`src/rtl/exmem_pipe_reg.sv`:
```
// EX->MEM pipeline stage register with valid/ready handshake and a two-entry
// skid buffer (main + skid), synchronous flush, bubble masking of the control
// bundle and a forwarding tap for the hazard unit.
// Optional feature macro: EXMEM_STATS_EN adds a saturating 16-bit stall counter
// (stall_cnt) that counts cycles with out_valid & ~out_ready.
module exmem_pipe_reg #(
    parameter int DATA_W = 32,
    parameter int REG_W  = 5,
    parameter int CTRL_W = 4
) (
    input  logic              clk,
    input  logic              reset,
    input  logic              flush,
    input  logic              in_valid,
    output logic              in_ready,
    input  logic [CTRL_W-1:0] in_ctrl,
    input  logic [DATA_W-1:0] in_alu,
    input  logic [DATA_W-1:0] in_wdata,
    input  logic [REG_W-1:0]  in_wreg,
    output logic              out_valid,
    input  logic              out_ready,
    output logic [CTRL_W-1:0] out_ctrl,
    output logic [DATA_W-1:0] out_alu,
    output logic [DATA_W-1:0] out_wdata,
    output logic [REG_W-1:0]  out_wreg,
    output logic              fwd_en,
    output logic [REG_W-1:0]  fwd_reg,
`ifdef EXMEM_STATS_EN
    output logic [15:0]       stall_cnt,
`endif
    output logic [DATA_W-1:0] fwd_data
);

    localparam int PW = CTRL_W + 2 * DATA_W + REG_W;

    // Encoding is {skid_v, main_v}; 2'b10 is unreachable.
    typedef enum logic [1:0] {
        EMPTY = 2'b00,
        ONE   = 2'b01,
        TWO   = 2'b11
    } state_t;

    state_t          state_q, state_d;
    logic [PW-1:0]   main_q, main_d;
    logic [PW-1:0]   skid_q, skid_d;
    logic [PW-1:0]   in_pl;
    logic            main_v, skid_v;
    logic            accept, take;
    logic [CTRL_W-1:0] main_ctrl;

    assign in_pl  = {in_ctrl, in_alu, in_wdata, in_wreg};
    assign main_v = state_q[0];
    assign skid_v = state_q[1];

    assign in_ready  = ~skid_v;
    assign out_valid = main_v;
    assign accept    = in_valid & in_ready;
    assign take      = out_valid & out_ready;

    assign {main_ctrl, out_alu, out_wdata, out_wreg} = main_q;

    // Bubble masking: control is zeroed whenever the main entry is empty.
    assign out_ctrl = main_v ? main_ctrl : '0;
    assign fwd_en   = out_valid & out_ctrl[0] & ~out_ctrl[1];
    assign fwd_reg  = out_wreg;
    assign fwd_data = out_alu;

    // Next-state and entry-load logic; flush overrides everything.
    always_comb begin
        state_d = state_q;
        main_d  = main_q;
        skid_d  = skid_q;
        if (flush) begin
            state_d = EMPTY;
        end else begin
            case (state_q)
                EMPTY: begin
                    if (accept) begin
                        state_d = ONE;
                        main_d  = in_pl;
                    end
                end
                ONE: begin
                    if (accept && take) begin
                        main_d = in_pl;
                    end else if (accept) begin
                        state_d = TWO;
                        skid_d  = in_pl;
                    end else if (take) begin
                        state_d = EMPTY;
                    end
                end
                TWO: begin
                    if (take) begin
                        state_d = ONE;
                        main_d  = skid_q;
                    end
                end
                default: state_d = EMPTY;
            endcase
        end
    end

    // State and payload registers.
    always_ff @(posedge clk or posedge reset) begin
        if (reset) begin
            state_q <= EMPTY;
            main_q  <= '0;
            skid_q  <= '0;
        end else begin
            state_q <= state_d;
            main_q  <= main_d;
            skid_q  <= skid_d;
        end
    end

`ifdef EXMEM_STATS_EN
    logic [15:0] stall_cnt_q, stall_cnt_d;

    assign stall_cnt = stall_cnt_q;

    // Saturating count of cycles where MEM holds off a valid entry.
    always_comb begin
        stall_cnt_d = stall_cnt_q;
        if (out_valid && !out_ready && (stall_cnt_q != '1)) begin
            stall_cnt_d = stall_cnt_q + 16'd1;
        end
    end

    // Stall counter register; only reset clears it.
    always_ff @(posedge clk or posedge reset) begin
        if (reset) begin
            stall_cnt_q <= '0;
        end else begin
            stall_cnt_q <= stall_cnt_d;
        end
    end
`endif

endmodule

```
`config.mk`:
```
export PLATFORM = asap7
export DESIGN_NAME = exmem_pipe_reg
export DESIGN_NICKNAME = d
export VERILOG_FILES = /design/src/rtl/exmem_pipe_reg.sv
export SDC_FILE = /design/constraint.sdc
export NUM_CORES = 1
export LEC_CHECK = 0
export ABC_AREA = 1
export BUFFER_PORTS_ARGS = -buffer_cell BUFx2_ASAP7_75t_R
export CAP_MARGIN = 20
export CORE_UTILIZATION = 40
export CORNER = WC
export DETAILED_ROUTE_END_ITERATION = 8
export SETUP_SLACK_MARGIN = 5.0
export SYNTH_ARGS = -nofsm -noshare
export SYNTH_HDL_FRONTEND = slang
export SYNTH_SLANG_ARGS = --single-unit
```
`constraint.sdc`:
```
# times in ps, capacitances in fF
create_clock -name clk -period 965 [get_ports clk]
set_clock_uncertainty 10 [all_clocks]
set_input_delay 289.5 -clock clk [delete_from_list [all_inputs] [get_ports clk]]
set_output_delay 289.5 -clock clk [all_outputs]
set_load 0.5 [all_outputs]
```
==> After elaboration in Yosys (flattened, before gate mapping) <==
Index checks and enable logic that the tools add are counted.
{ "word_totals": {"word_cells": 38, "inputBits": 78, "output_inout_bits": 113, "register_bits": 148} }
{ "op_classes": {"eq_ne": 9, "reduce_logical": 6, "bitwise": 8, "n_mux": 12} }
{ "ops": {"columns": ["cell", "count"], "rows": [
  ["73-bit 2-to-1 mux", 3],
  ["73-bit case mux with 3 select lines", 1],
  ["2-bit 2-to-1 mux", 6],
  ["3-bit inequality test (second input constant)", 3],
  ["4-bit AND reduction", 2],
  ["2-bit inequality test (second input constant)", 3],
  ["2-bit case mux with 3 select lines", 1],
  ["5-bit AND reduction", 1],
  ["1-bit bitwise AND", 4],
  ["4-bit 2-to-1 mux", 1],
  ["4-bit inequality test (second input constant)", 1],
  ["1-bit NOT", 4],
  ["3-bit nonzero test", 1],
  ["2-bit by 1-bit equality test with 1-bit output (second input constant)", 1],
  ["2-bit equality test (second input constant)", 1],
  ["2-bit logical NOT", 1],
  ["1-bit logical AND", 1]
]} }

==> Longest topological paths before layout <==
Gate-level depths: netlist of run 1.
{ "logic_depth": {"word_depth": 6, "ltp_mapped": 7, "depth_no_buf": 6} }

==> Least setup slack after synthesis of run 1 <==
OpenSTA, ideal clock, no wires.
{ "synth_path": {"path_type": "in2reg", "from": "input in_valid", "to": "register main_q[0]", "path_buffers": 2, "setup_ps": 36.4, "t_arrival_ps": 464.7, "slack_ps": 454.0, "cell_stages": 6, "required_time_ps": 918.6, "path_cell_list": "AND2x4 NOR2x1 BUFx3 BUFx3 OAI21x1 OAI21x1"} }
{ "synth_between": {"elab_chain_cells": 4, "elab_cells_between_ends": 5, "classes_between": "eq/ne (2); bitwise (1); reduce/logical (2)"} }
{ "synth_lines": {"columns": ["item", "line_no", "text"], "rows": [
  ["start, declared", "14", "input logic in_valid,"],
  ["1-bit bitwise AND (*)", "57", "assign accept = in_valid & in_ready;"],
  ["1-bit logical AND", "84", "if (accept && take) begin"],
  ["2-bit inequality test (no line)", null, null],
  ["5-bit AND reduction (no line) (*)", null, null],
  ["end signal, assigned", "112", "main_q <= main_d;"],
  ["end, declared", "44", "logic [PW-1:0] main_q, main_d;"]
]} }
Mark *: on every way between the ends. The rest lies on a longest branch, timed or not.
A chain may end at the register's enable or synchronous reset.

==> Worst setup path after layout of run 1 <==
{ "layout_path": {"from": "register state_q[0]", "to": "output fwd_en"} }
{ "layout_between": {"elab_chain_cells": 3, "elab_cells_between_ends": 4, "classes_between": "mux (1); bitwise (3)"} }
{ "layout_lines": {"columns": ["item", "line_no", "text"], "rows": [
  ["start, declared", "43", "state_t state_q, state_d;"],
  ["start signal, assigned", "111", "state_q <= state_d;"],
  ["4-bit 2-to-1 mux", "63", "assign out_ctrl = main_v ? main_ctrl : '0;"],
  ["1-bit bitwise AND or 1-bit NOT (tied branches)", "64", "assign fwd_en = out_valid & out_ctrl[0] & ~out_ctrl[1];"],
  ["1-bit bitwise AND (*)", "64", null],
  ["end, declared", "26", "output logic fwd_en,"]
]} }
Marked as above.

==> results.ini, run 1 <==
[setup_path]
crit_fanout = 9
critical_path_class = reg2out
cp_data_arrival_time_ps = 433
r2r_end = main_q[65]$_DFFE_PP0P_
r2r_slack_ps = 349
rr_startpoint = state_q[0]$_DFFE_PP0P_
r2r_cells = 5
start_kind = register
required_ps = 666
end_kind = primary output

[die]
dieArea_um2 = 404
dieWidth_um = 20.1
dieHeight_um = 20.1
rows = 66
coreArea_um2 = 321
start_util = 0.408
io_pins = 191

[logic_synthesis]
synth_top_area_frac = 0.428
synth.yosys.seq_area_share = 0.428
ys_warn_count = 1
synth.area.top_cells = DFFASRHQNx1 43%, OAI21x1 26%, INVx1 7.5%
ys_ff_latch = 148
netlist_area_um2 = 131
synth_top_cell_by_area = DFFASRHQNx1
synth.distinct_cells = 19
syn_area_per_cell_um2 = 0.129
synth_cells = 1014

[final_layout]
nNetsFinal = 1287
final_common_cell = OAI21x1
drive_gt1_frac = 0.197
multi_input_area_um2 = 49.8
syn_to_final_growth_pct = 12.0
fillCellCount = 1731
fin_cells = 1353
antenna_cells = 0
register_area_um2 = 56.1
layout_common_cells = 296 x OAI21x1, 224 x INVx1, 190 x BUFx2

[global_routing]
grt_pass1_wl_mm = 4.12
grt_pass1_vias = 7888
grt_usage = 0.0797
grt-ovfl-total = 0
grt_max_degree = 87

[flow_run]
drv_cap = 0

[min_path]
min_path_cells = 3
hp-start = main_q[10]$_DFFE_PP0P_
worst_hold_path.endpoint = main_q[10]$_DFFE_PP0P_
hold_class = reg2reg

[timing]
finalSetupViolCount = 0
fmax_mhz = 1370
min_period_over_period = 0.759
rsz0062_at_grt = false
tightest_slew_ps = 268
fin_crit_ps = 732
hold_violations = 0
setup_tns_ps = 0
maxSlewHeadroom = 0.163
maxSlewViolCount = 0

[detailed_routing]
avgRoutedWirePerCell_um = 1.93
num_vias = 8443
drt_first_pass_iters = 3
route.detailed.drc = 0
drt-initial-drc-count = 111
ant_nets = 0
avgViaCountPerCell = 6.24
wl_mm = 2.61

[clock_network]
ctsResizeCount = 0
post-cts-setup-buffer-count = 0
cts_tree = built
cts_buffers = 17
cts_max_level = 4
clock_latency_ps = 125
cts_buffer_depth = 2
hold_buffers = 0
clockRootBuffer = BUFx4
clk_pin_slew_worst_paths_ps = 24
clock-sinks = 148

[pwr]
p_leak_nw = 1260
peakVddDrop_v = 0.000893
p_per_area_nw_per_um2 = 3370
power_uw = 494

[run_status]
status = finished, final reports clean

[placement]
gp_congestion = 0.536
io_buffers = 190
dp_cells = 1322
hpwl_mm = 1.69

worst max-delay path, cell delays in order (launching register included):
cell and delay [ps]:
DFFASRHQNx1 179, NOR2x1 55, AND2x2 43, BUFx2 29
power by group:
part / switching (mW) / leakage (nW) / internal (mW)
logic: 0.0947 / 826 / 0.0663
registers: 0.0187 / 334 / 0.180
clock network: 0.0571 / 100 / 0.0752
total: 0.171 / 1260 / 0.322
routing by layer:
metal | up-vias | track usage | routed length (µm)
M1 | 3268 | - | -
M2 | 4639 | 0.179 | 1020
M3 | 414 | 0.160 | 1270
M4 | 122 | 0.0249 | 201
M5 | 0 | 0.0262 | 114
M6 | 0 | 0 | 0
M7 | - | 0 | 0
sequential cells by signal (all words and copies together) (netlist names):
register / cells
skid_q: 73
main_q: 73
state_q: 2
final cells by class:
type | count | area share
clock buffer | 22 | 0.0290
clock inverter | 9 | 0.00686
inverter | 226 | 0.0682
multi-input combinational | 467 | 0.339
sequential | 148 | 0.382
tap | 132 | 0.0262
tie | 148 | 0.0441
timing repair buffer | 201 | 0.104
metrics by stage:
step                      cell area (µm²)  setup slack, ps   util  hold slack [ps]
after detailed placement              141              199  0.440             85.1
after global placement                141              198  0.440             84.6
after floorplan                       137              326      -             82.4
after CTS                             147              226  0.456             84.9
after global routing                  147              208  0.456             86.4
final                                 147              233  0.456             83.3
worst max path at each step:
stage	start	end	slack, ps
after floorplan	reset	main_q[0]$_DFFE_PP0P_	326
after global placement	out_ready	main_q[67]$_DFFE_PP0P_	198
after detailed placement	out_ready	main_q[63]$_DFFE_PP0P_	199
after CTS	state_q[0]$_DFFE_PP0P_	fwd_en	226
after global routing	state_q[0]$_DFFE_PP0P_	fwd_en	208
final	state_q[0]$_DFFE_PP0P_	fwd_en	233
kinds of logic after synthesis:
group                  Yosys count  synth area share
other                            1          0.000334
and+or+nand+nor                 96            0.0661
buffers and inverters          398             0.191
AOI/OAI and AO/OA              371             0.314
DFF                            148             0.428
cell usage after synthesis:
cell / number
BUFx12f: 8
BUFx2: 122
OAI21x1: 296
NOR3x1: 1
INVx4: 1
BUFx3: 34
AO21x1: 74
AND2x2: 1
AND2x4: 1
DFFASRHQNx1: 148
NOR2x2: 1
NAND3x1: 1
OR2x2: 2
BUFx6f: 8
INVx1: 225
AOI21x1: 1
TIEHIx1: 1
NOR2x1: 82
NAND2x1: 7
No activity file was read; power rests on OpenSTA's default activity.
==> inputs of run 2 (changes only) <==
==> constraint.sdc (replaced) <==
# times in ps, capacitances in fF
create_clock -name clk -period 760 [get_ports clk]
set_clock_uncertainty 10 [all_clocks]
set_input_delay 228 -clock clk [delete_from_list [all_inputs] [get_ports clk]]
set_output_delay 228 -clock clk [all_outputs]
set_load 0.5 [all_outputs]
==> run 2 against run 1 <==
Sequential cell count stayed put. Largest cell class unchanged. Global-route usage is 0.10 points lower. Critical endpoint unchanged. Highest routed layer unchanged. Utilization hardly changed.
==> results.ini, run 2 (synthesized netlist as in run 1, its figures left out) <==
[pwr]
p_per_area_nw_per_um2 = 4200
pwr-share-clk = 0.255
p_sw_uw = 217
p_comb_frac = 0.333
cellInternalPower_uw = 397
p_sw_frac = 0.352
p_leak_nw = 1260
power_uw = 616
power_frac_seq = 0.411
peakVddDrop_v = 0.00140

[detailed_routing]
drt_first_pass_iters = 4
avgRoutedWirePerCell_um = 1.89
ant_nets = 0
num_vias = 8453
routed-wl-m4_um = 195
drt-initial-drc-count = 165
route.m3.wl_mm = 1.23
m2_length_mm = 1.01
wl_mm = 2.56
avgViaCountPerCell = 6.23
route.detailed.drc = 0

[placement]
gp_congestion = 0.516
hpwl_mm = 1.70
io_buffers = 190
pre_cts_ws_ps = 150
placed_area_um2 = 142

[timing]
min_period_over_period = 0.876
tightest_slew_ps = 296
fin_crit_ps = 666
hold_violations = 0
finalSetupViolCount = 0
worst_slack_ps = 94.0
fmax_mhz = 1500
rsz0062_at_grt = false
setup_tns_ps = 0
maxSlewHeadroom = 0.0736
maxSlewViolCount = 0

[run_status]
status = finished, final reports clean

[clock_network]
clock-sinks = 148
ctsResizeCount = 0
cts_buffers = 17
hold_buffers = 0
cts_max_level = 4
cts_tree = built
cts_buffer_depth = 2
post-cts-setup-buffer-count = 0
clock_latency_ps = 125
clk_pin_slew_worst_paths_ps = 25
clockRootBuffer = BUFx4

[final_layout]
final_common_cell = OAI21x1
syn_to_final_growth_pct = 11.9
reg.largest.list = main_q (73), skid_q (73), state_q (2)
design_area_um2 = 147
layout_common_cells = 296 x OAI21x1, 224 x INVx1, 190 x BUFx2
antenna_cells = 0
fillCellCount = 1755
drive_gt1_frac = 0.199
nNetsFinal = 1291
multi_input_area_um2 = 49.8
register_area_um2 = 56.1

[setup_path]
crit_fanout = 9
path_cells = NOR2x1 > AND2x2 > BUFx2
start_kind = register
cp_data_arrival_time_ps = 428
cpLargestDelayFamily = flip-flops
critical-path-slowest-cell = DFFASRHQNx1
required_ps = 522
end_kind = primary output
max_stage_delay_ps = 171
crit_buf_inv = 1
critical_path_class = reg2out

[die]
start_util = 0.408
coreArea_um2 = 321
dieArea_um2 = 404
io_pins = 191
dieHeight_um = 20.1
rows = 66
dieWidth_um = 20.1

[global_routing]
grt_pass1_wl_mm = 4.08
grt_usage = 0.0787
grt-ovfl-total = 0
grt_max_degree = 99
grt_pass1_vias = 8065

[flow_run]
drv_cap = 0

[min_path]
hold_class = reg2reg

-- run 2: worst reg2reg max path: cells and delay by family (launching register included) --
family	cells	stage delay [ps]
AOI/OAI and AO/OA	2	96
buffers and inverters	1	109
and+or+nand+nor	2	118
DFF	1	171
-- run 2: metal layers --
metal,vias up,GRT usage,share of wire
M1,3275,-,-
M2,4646,0.178,0.40
M3,403,0.156,0.48
M4,129,0.0246,0.076
M5,0,0.0273,0.048
M6,0,0,0
M7,-,0,0
-- run 2: final cells by class --
cell class | instances | share of cell area
well taps | 132 | 0.0263
tie cells | 148 | 0.0442
repair buffers | 205 | 0.107
clock buffers | 19 | 0.0249
inverters | 226 | 0.0682
multi-input cells | 467 | 0.340
flip-flops and latches | 148 | 0.383
clock inverters | 11 | 0.00666
-- run 2: path summary, 6_finish.rpt --
path	start	end	slack (ps)	cells after the start
hold reg to reg	main_q[24]$_DFFE_PP0P_	main_q[24]$_DFFE_PP0P_	83	3
setup / recovery	state_q[0]$_DFFE_PP0P_	fwd_en	94	3
hold / removal	main_q[24]$_DFFE_PP0P_	main_q[24]$_DFFE_PP0P_	83	3
max in group asynchronous	reset	main_q[50]$_DFFE_PP0P_	396	3
min in group asynchronous	reset	main_q[8]$_DFFE_PP0P_	139	2
setup reg to reg	state_q[0]$_DFFE_PP0P_	skid_q[30]$_DFFE_PP0P_	218	5
-- run 2: stage by stage --
stage,hold WS (ps),std cells,utilization
after floorplan,82.4,1161,-
after global placement,84.5,1326,0.442
after detailed placement,84.7,1326,0.442
after CTS,84.5,1356,0.456
after global routing,86.4,1356,0.456
final,83.5,1356,0.456
-- run 2: power groups by stage --
stage	clock network, mW	registers [mW]	logic, mW
6_report	0.157	0.253	0.205
5_1_grt	0.165	0.256	0.221
4_1_cts	0.160	0.254	0.208
3_5_place_dp	0	0.257	0.208
3_3_place_gp	0	0.256	0.206
2_1_floorplan	0	0.254	0.187
==> inputs of run 3 (changes only) <==
--- a/config.mk
+++ b/config.mk
@@ -11,6 +11,7 @@
 export CORE_UTILIZATION = 40
 export CORNER = WC
 export DETAILED_ROUTE_END_ITERATION = 8
+export MAX_ROUTING_LAYER = M5
 export SETUP_SLACK_MARGIN = 5.0
 export SYNTH_ARGS = -nofsm -noshare
 export SYNTH_HDL_FRONTEND = slang
==> run 3 against run 2 <==
Routed wire length is 0.98% higher. Register-to-register slack lost 19 ps. Power rose by 0.70%. Critical path depth stayed put. Combinational power hardly changed. Critical endpoint unchanged. Largest power group unchanged.
==> results.ini, run 3 (synthesized netlist as in run 1, its figures left out) <==
[setup_path]
crit_fanout = 9
critical_path_class = reg2out
r2r_end = skid_q[51]$_DFFE_PP0P_
start_kind = register
path_cells = NOR2x1 > AND2x2 > BUFx2
cpLargestDelayFamily = flip-flops
required_ps = 522
r2r_cells = 5
max_stage_delay_ps = 177
r2r_slack_ps = 199
crit_buf_inv = 1
critical-path-slowest-cell = DFFASRHQNx1
cp_data_arrival_time_ps = 436
end_kind = primary output
rr_startpoint = state_q[0]$_DFFE_PP0P_

[detailed_routing]
route.m3.wl_mm = 1.26
drt-initial-drc-count = 153
ant_nets = 0
avgRoutedWirePerCell_um = 1.90
wl_mm = 2.58
drt_first_pass_iters = 4
avgViaCountPerCell = 6.27
route.detailed.drc = 0
num_vias = 8514
m2_length_mm = 1.04
routed-wl-m4_um = 172

[timing]
finalSetupViolCount = 0
rsz0062_at_grt = false
setup_tns_ps = 0
hold_violations = 0
fmax_mhz = 1480
min_period_over_period = 0.887
fin_crit_ps = 674
maxSlewHeadroom = 0.128
maxSlewViolCount = 0
tightest_slew_ps = 279

[final_layout]
nNetsFinal = 1290
drive_gt1_frac = 0.199
antenna_cells = 0
layout_common_cells = 296 x OAI21x1, 224 x INVx1, 191 x BUFx2
syn_to_final_growth_pct = 12.1
fin_cells = 1357
final_common_cell = OAI21x1
reg.largest.list = main_q (73), skid_q (73), state_q (2)
final_util = 0.457

[die]
dieArea_um2 = 404
dieHeight_um = 20.1
dieWidth_um = 20.1
coreArea_um2 = 321
rows = 66
io_pins = 191
start_util = 0.408

[placement]
io_buffers = 190
gp_congestion = 0.553
hpwl_mm = 1.69
dp_cells = 1325

[clock_network]
cts_buffer_depth = 2
clockRootBuffer = BUFx4
clk_pin_slew_worst_paths_ps = 25
hold_buffers = 0
cts_tree = built
clock_latency_ps = 126
cts_max_level = 4
post-cts-setup-buffer-count = 0
ctsResizeCount = 0
clock-sinks = 148
cts_buffers = 17

[global_routing]
grt_pass1_wl_mm = 4.10
grt_usage = 0.104
grt-ovfl-total = 0
grt_max_degree = 95
grt_pass1_vias = 8011

[min_path]
worst_hold_path.endpoint = main_q[19]$_DFFE_PP0P_
hp-start = main_q[19]$_DFFE_PP0P_
min_path_cells = 3
hold_class = reg2reg

[pwr]
peakVddDrop_v = 0.00144
p_leak_nw = 1270
p_per_area_nw_per_um2 = 4220

[flow_run]
drv_cap = 0

[run_status]
status = finished, final reports clean

run 3: through the flow:
step / total power [mW] / hold slack (ps) / area (µm²) / setup slack (ps)
after detailed placement: 0.465 / 84.9 / 142 / 143
after CTS: 0.627 / 84.7 / 147 / 82.8
final: 0.620 / 83.7 / 147 / 85.9
after floorplan: 0.441 / 82.4 / 137 / 183
after global placement: 0.462 / 84.6 / 142 / 146
after global routing: 0.649 / 87.4 / 147 / 62.7
run 3: worst max-delay path by stage:
stage,end,depth (start not counted),from
4_1_cts,fwd_en,3,state_q[0]$_DFFE_PP0P_
6_report,fwd_en,3,state_q[0]$_DFFE_PP0P_
3_3_place_gp,main_q[38]$_DFFE_PP0P_,6,out_ready
2_1_floorplan,main_q[0]$_DFFE_PP0P_,1,reset
5_1_grt,fwd_en,3,state_q[0]$_DFFE_PP0P_
3_5_place_dp,main_q[34]$_DFFE_PP0P_,6,out_ready
run 3: layer usage:
layer	global-route usage	share of wire	vias up
M1	-	-	3275
M2	0.181	0.40	4707
M3	0.161	0.49	408
M4	0.0222	0.067	124
M5	0.0258	0.043	0
M6	-	0	0
M7	-	0	-
run 3: layout make-up:
class / instances / area [µm²]
Tap cell: 132 / 3.85
Sequential cell: 148 / 56.1
Inverter: 226 / 10.0
Timing Repair Buffer: 204 / 15.7
Multi-Input combinational cell: 467 / 49.8
Tie cell: 148 / 6.47
Fill cell: 1729 / 175
Clock buffer: 21 / 3.89
Clock inverter: 11 / 0.933
run 3: tightest hold or removal path: cells and delay by family, from the launching register on:
kind	cells	cell delay, ps
buffers and inverters	1	17
AO/OA/AOI/OAI	2	22
flip-flops	1	79
run 3: report_power, final:
| group | total, mW | switching, mW | internal, mW |
|---|---|---|---|
| Sequential | 0.253 | 0.0236 | 0.229 |
| Combinational | 0.205 | 0.120 | 0.0846 |
| Clock | 0.162 | 0.0739 | 0.0877 |
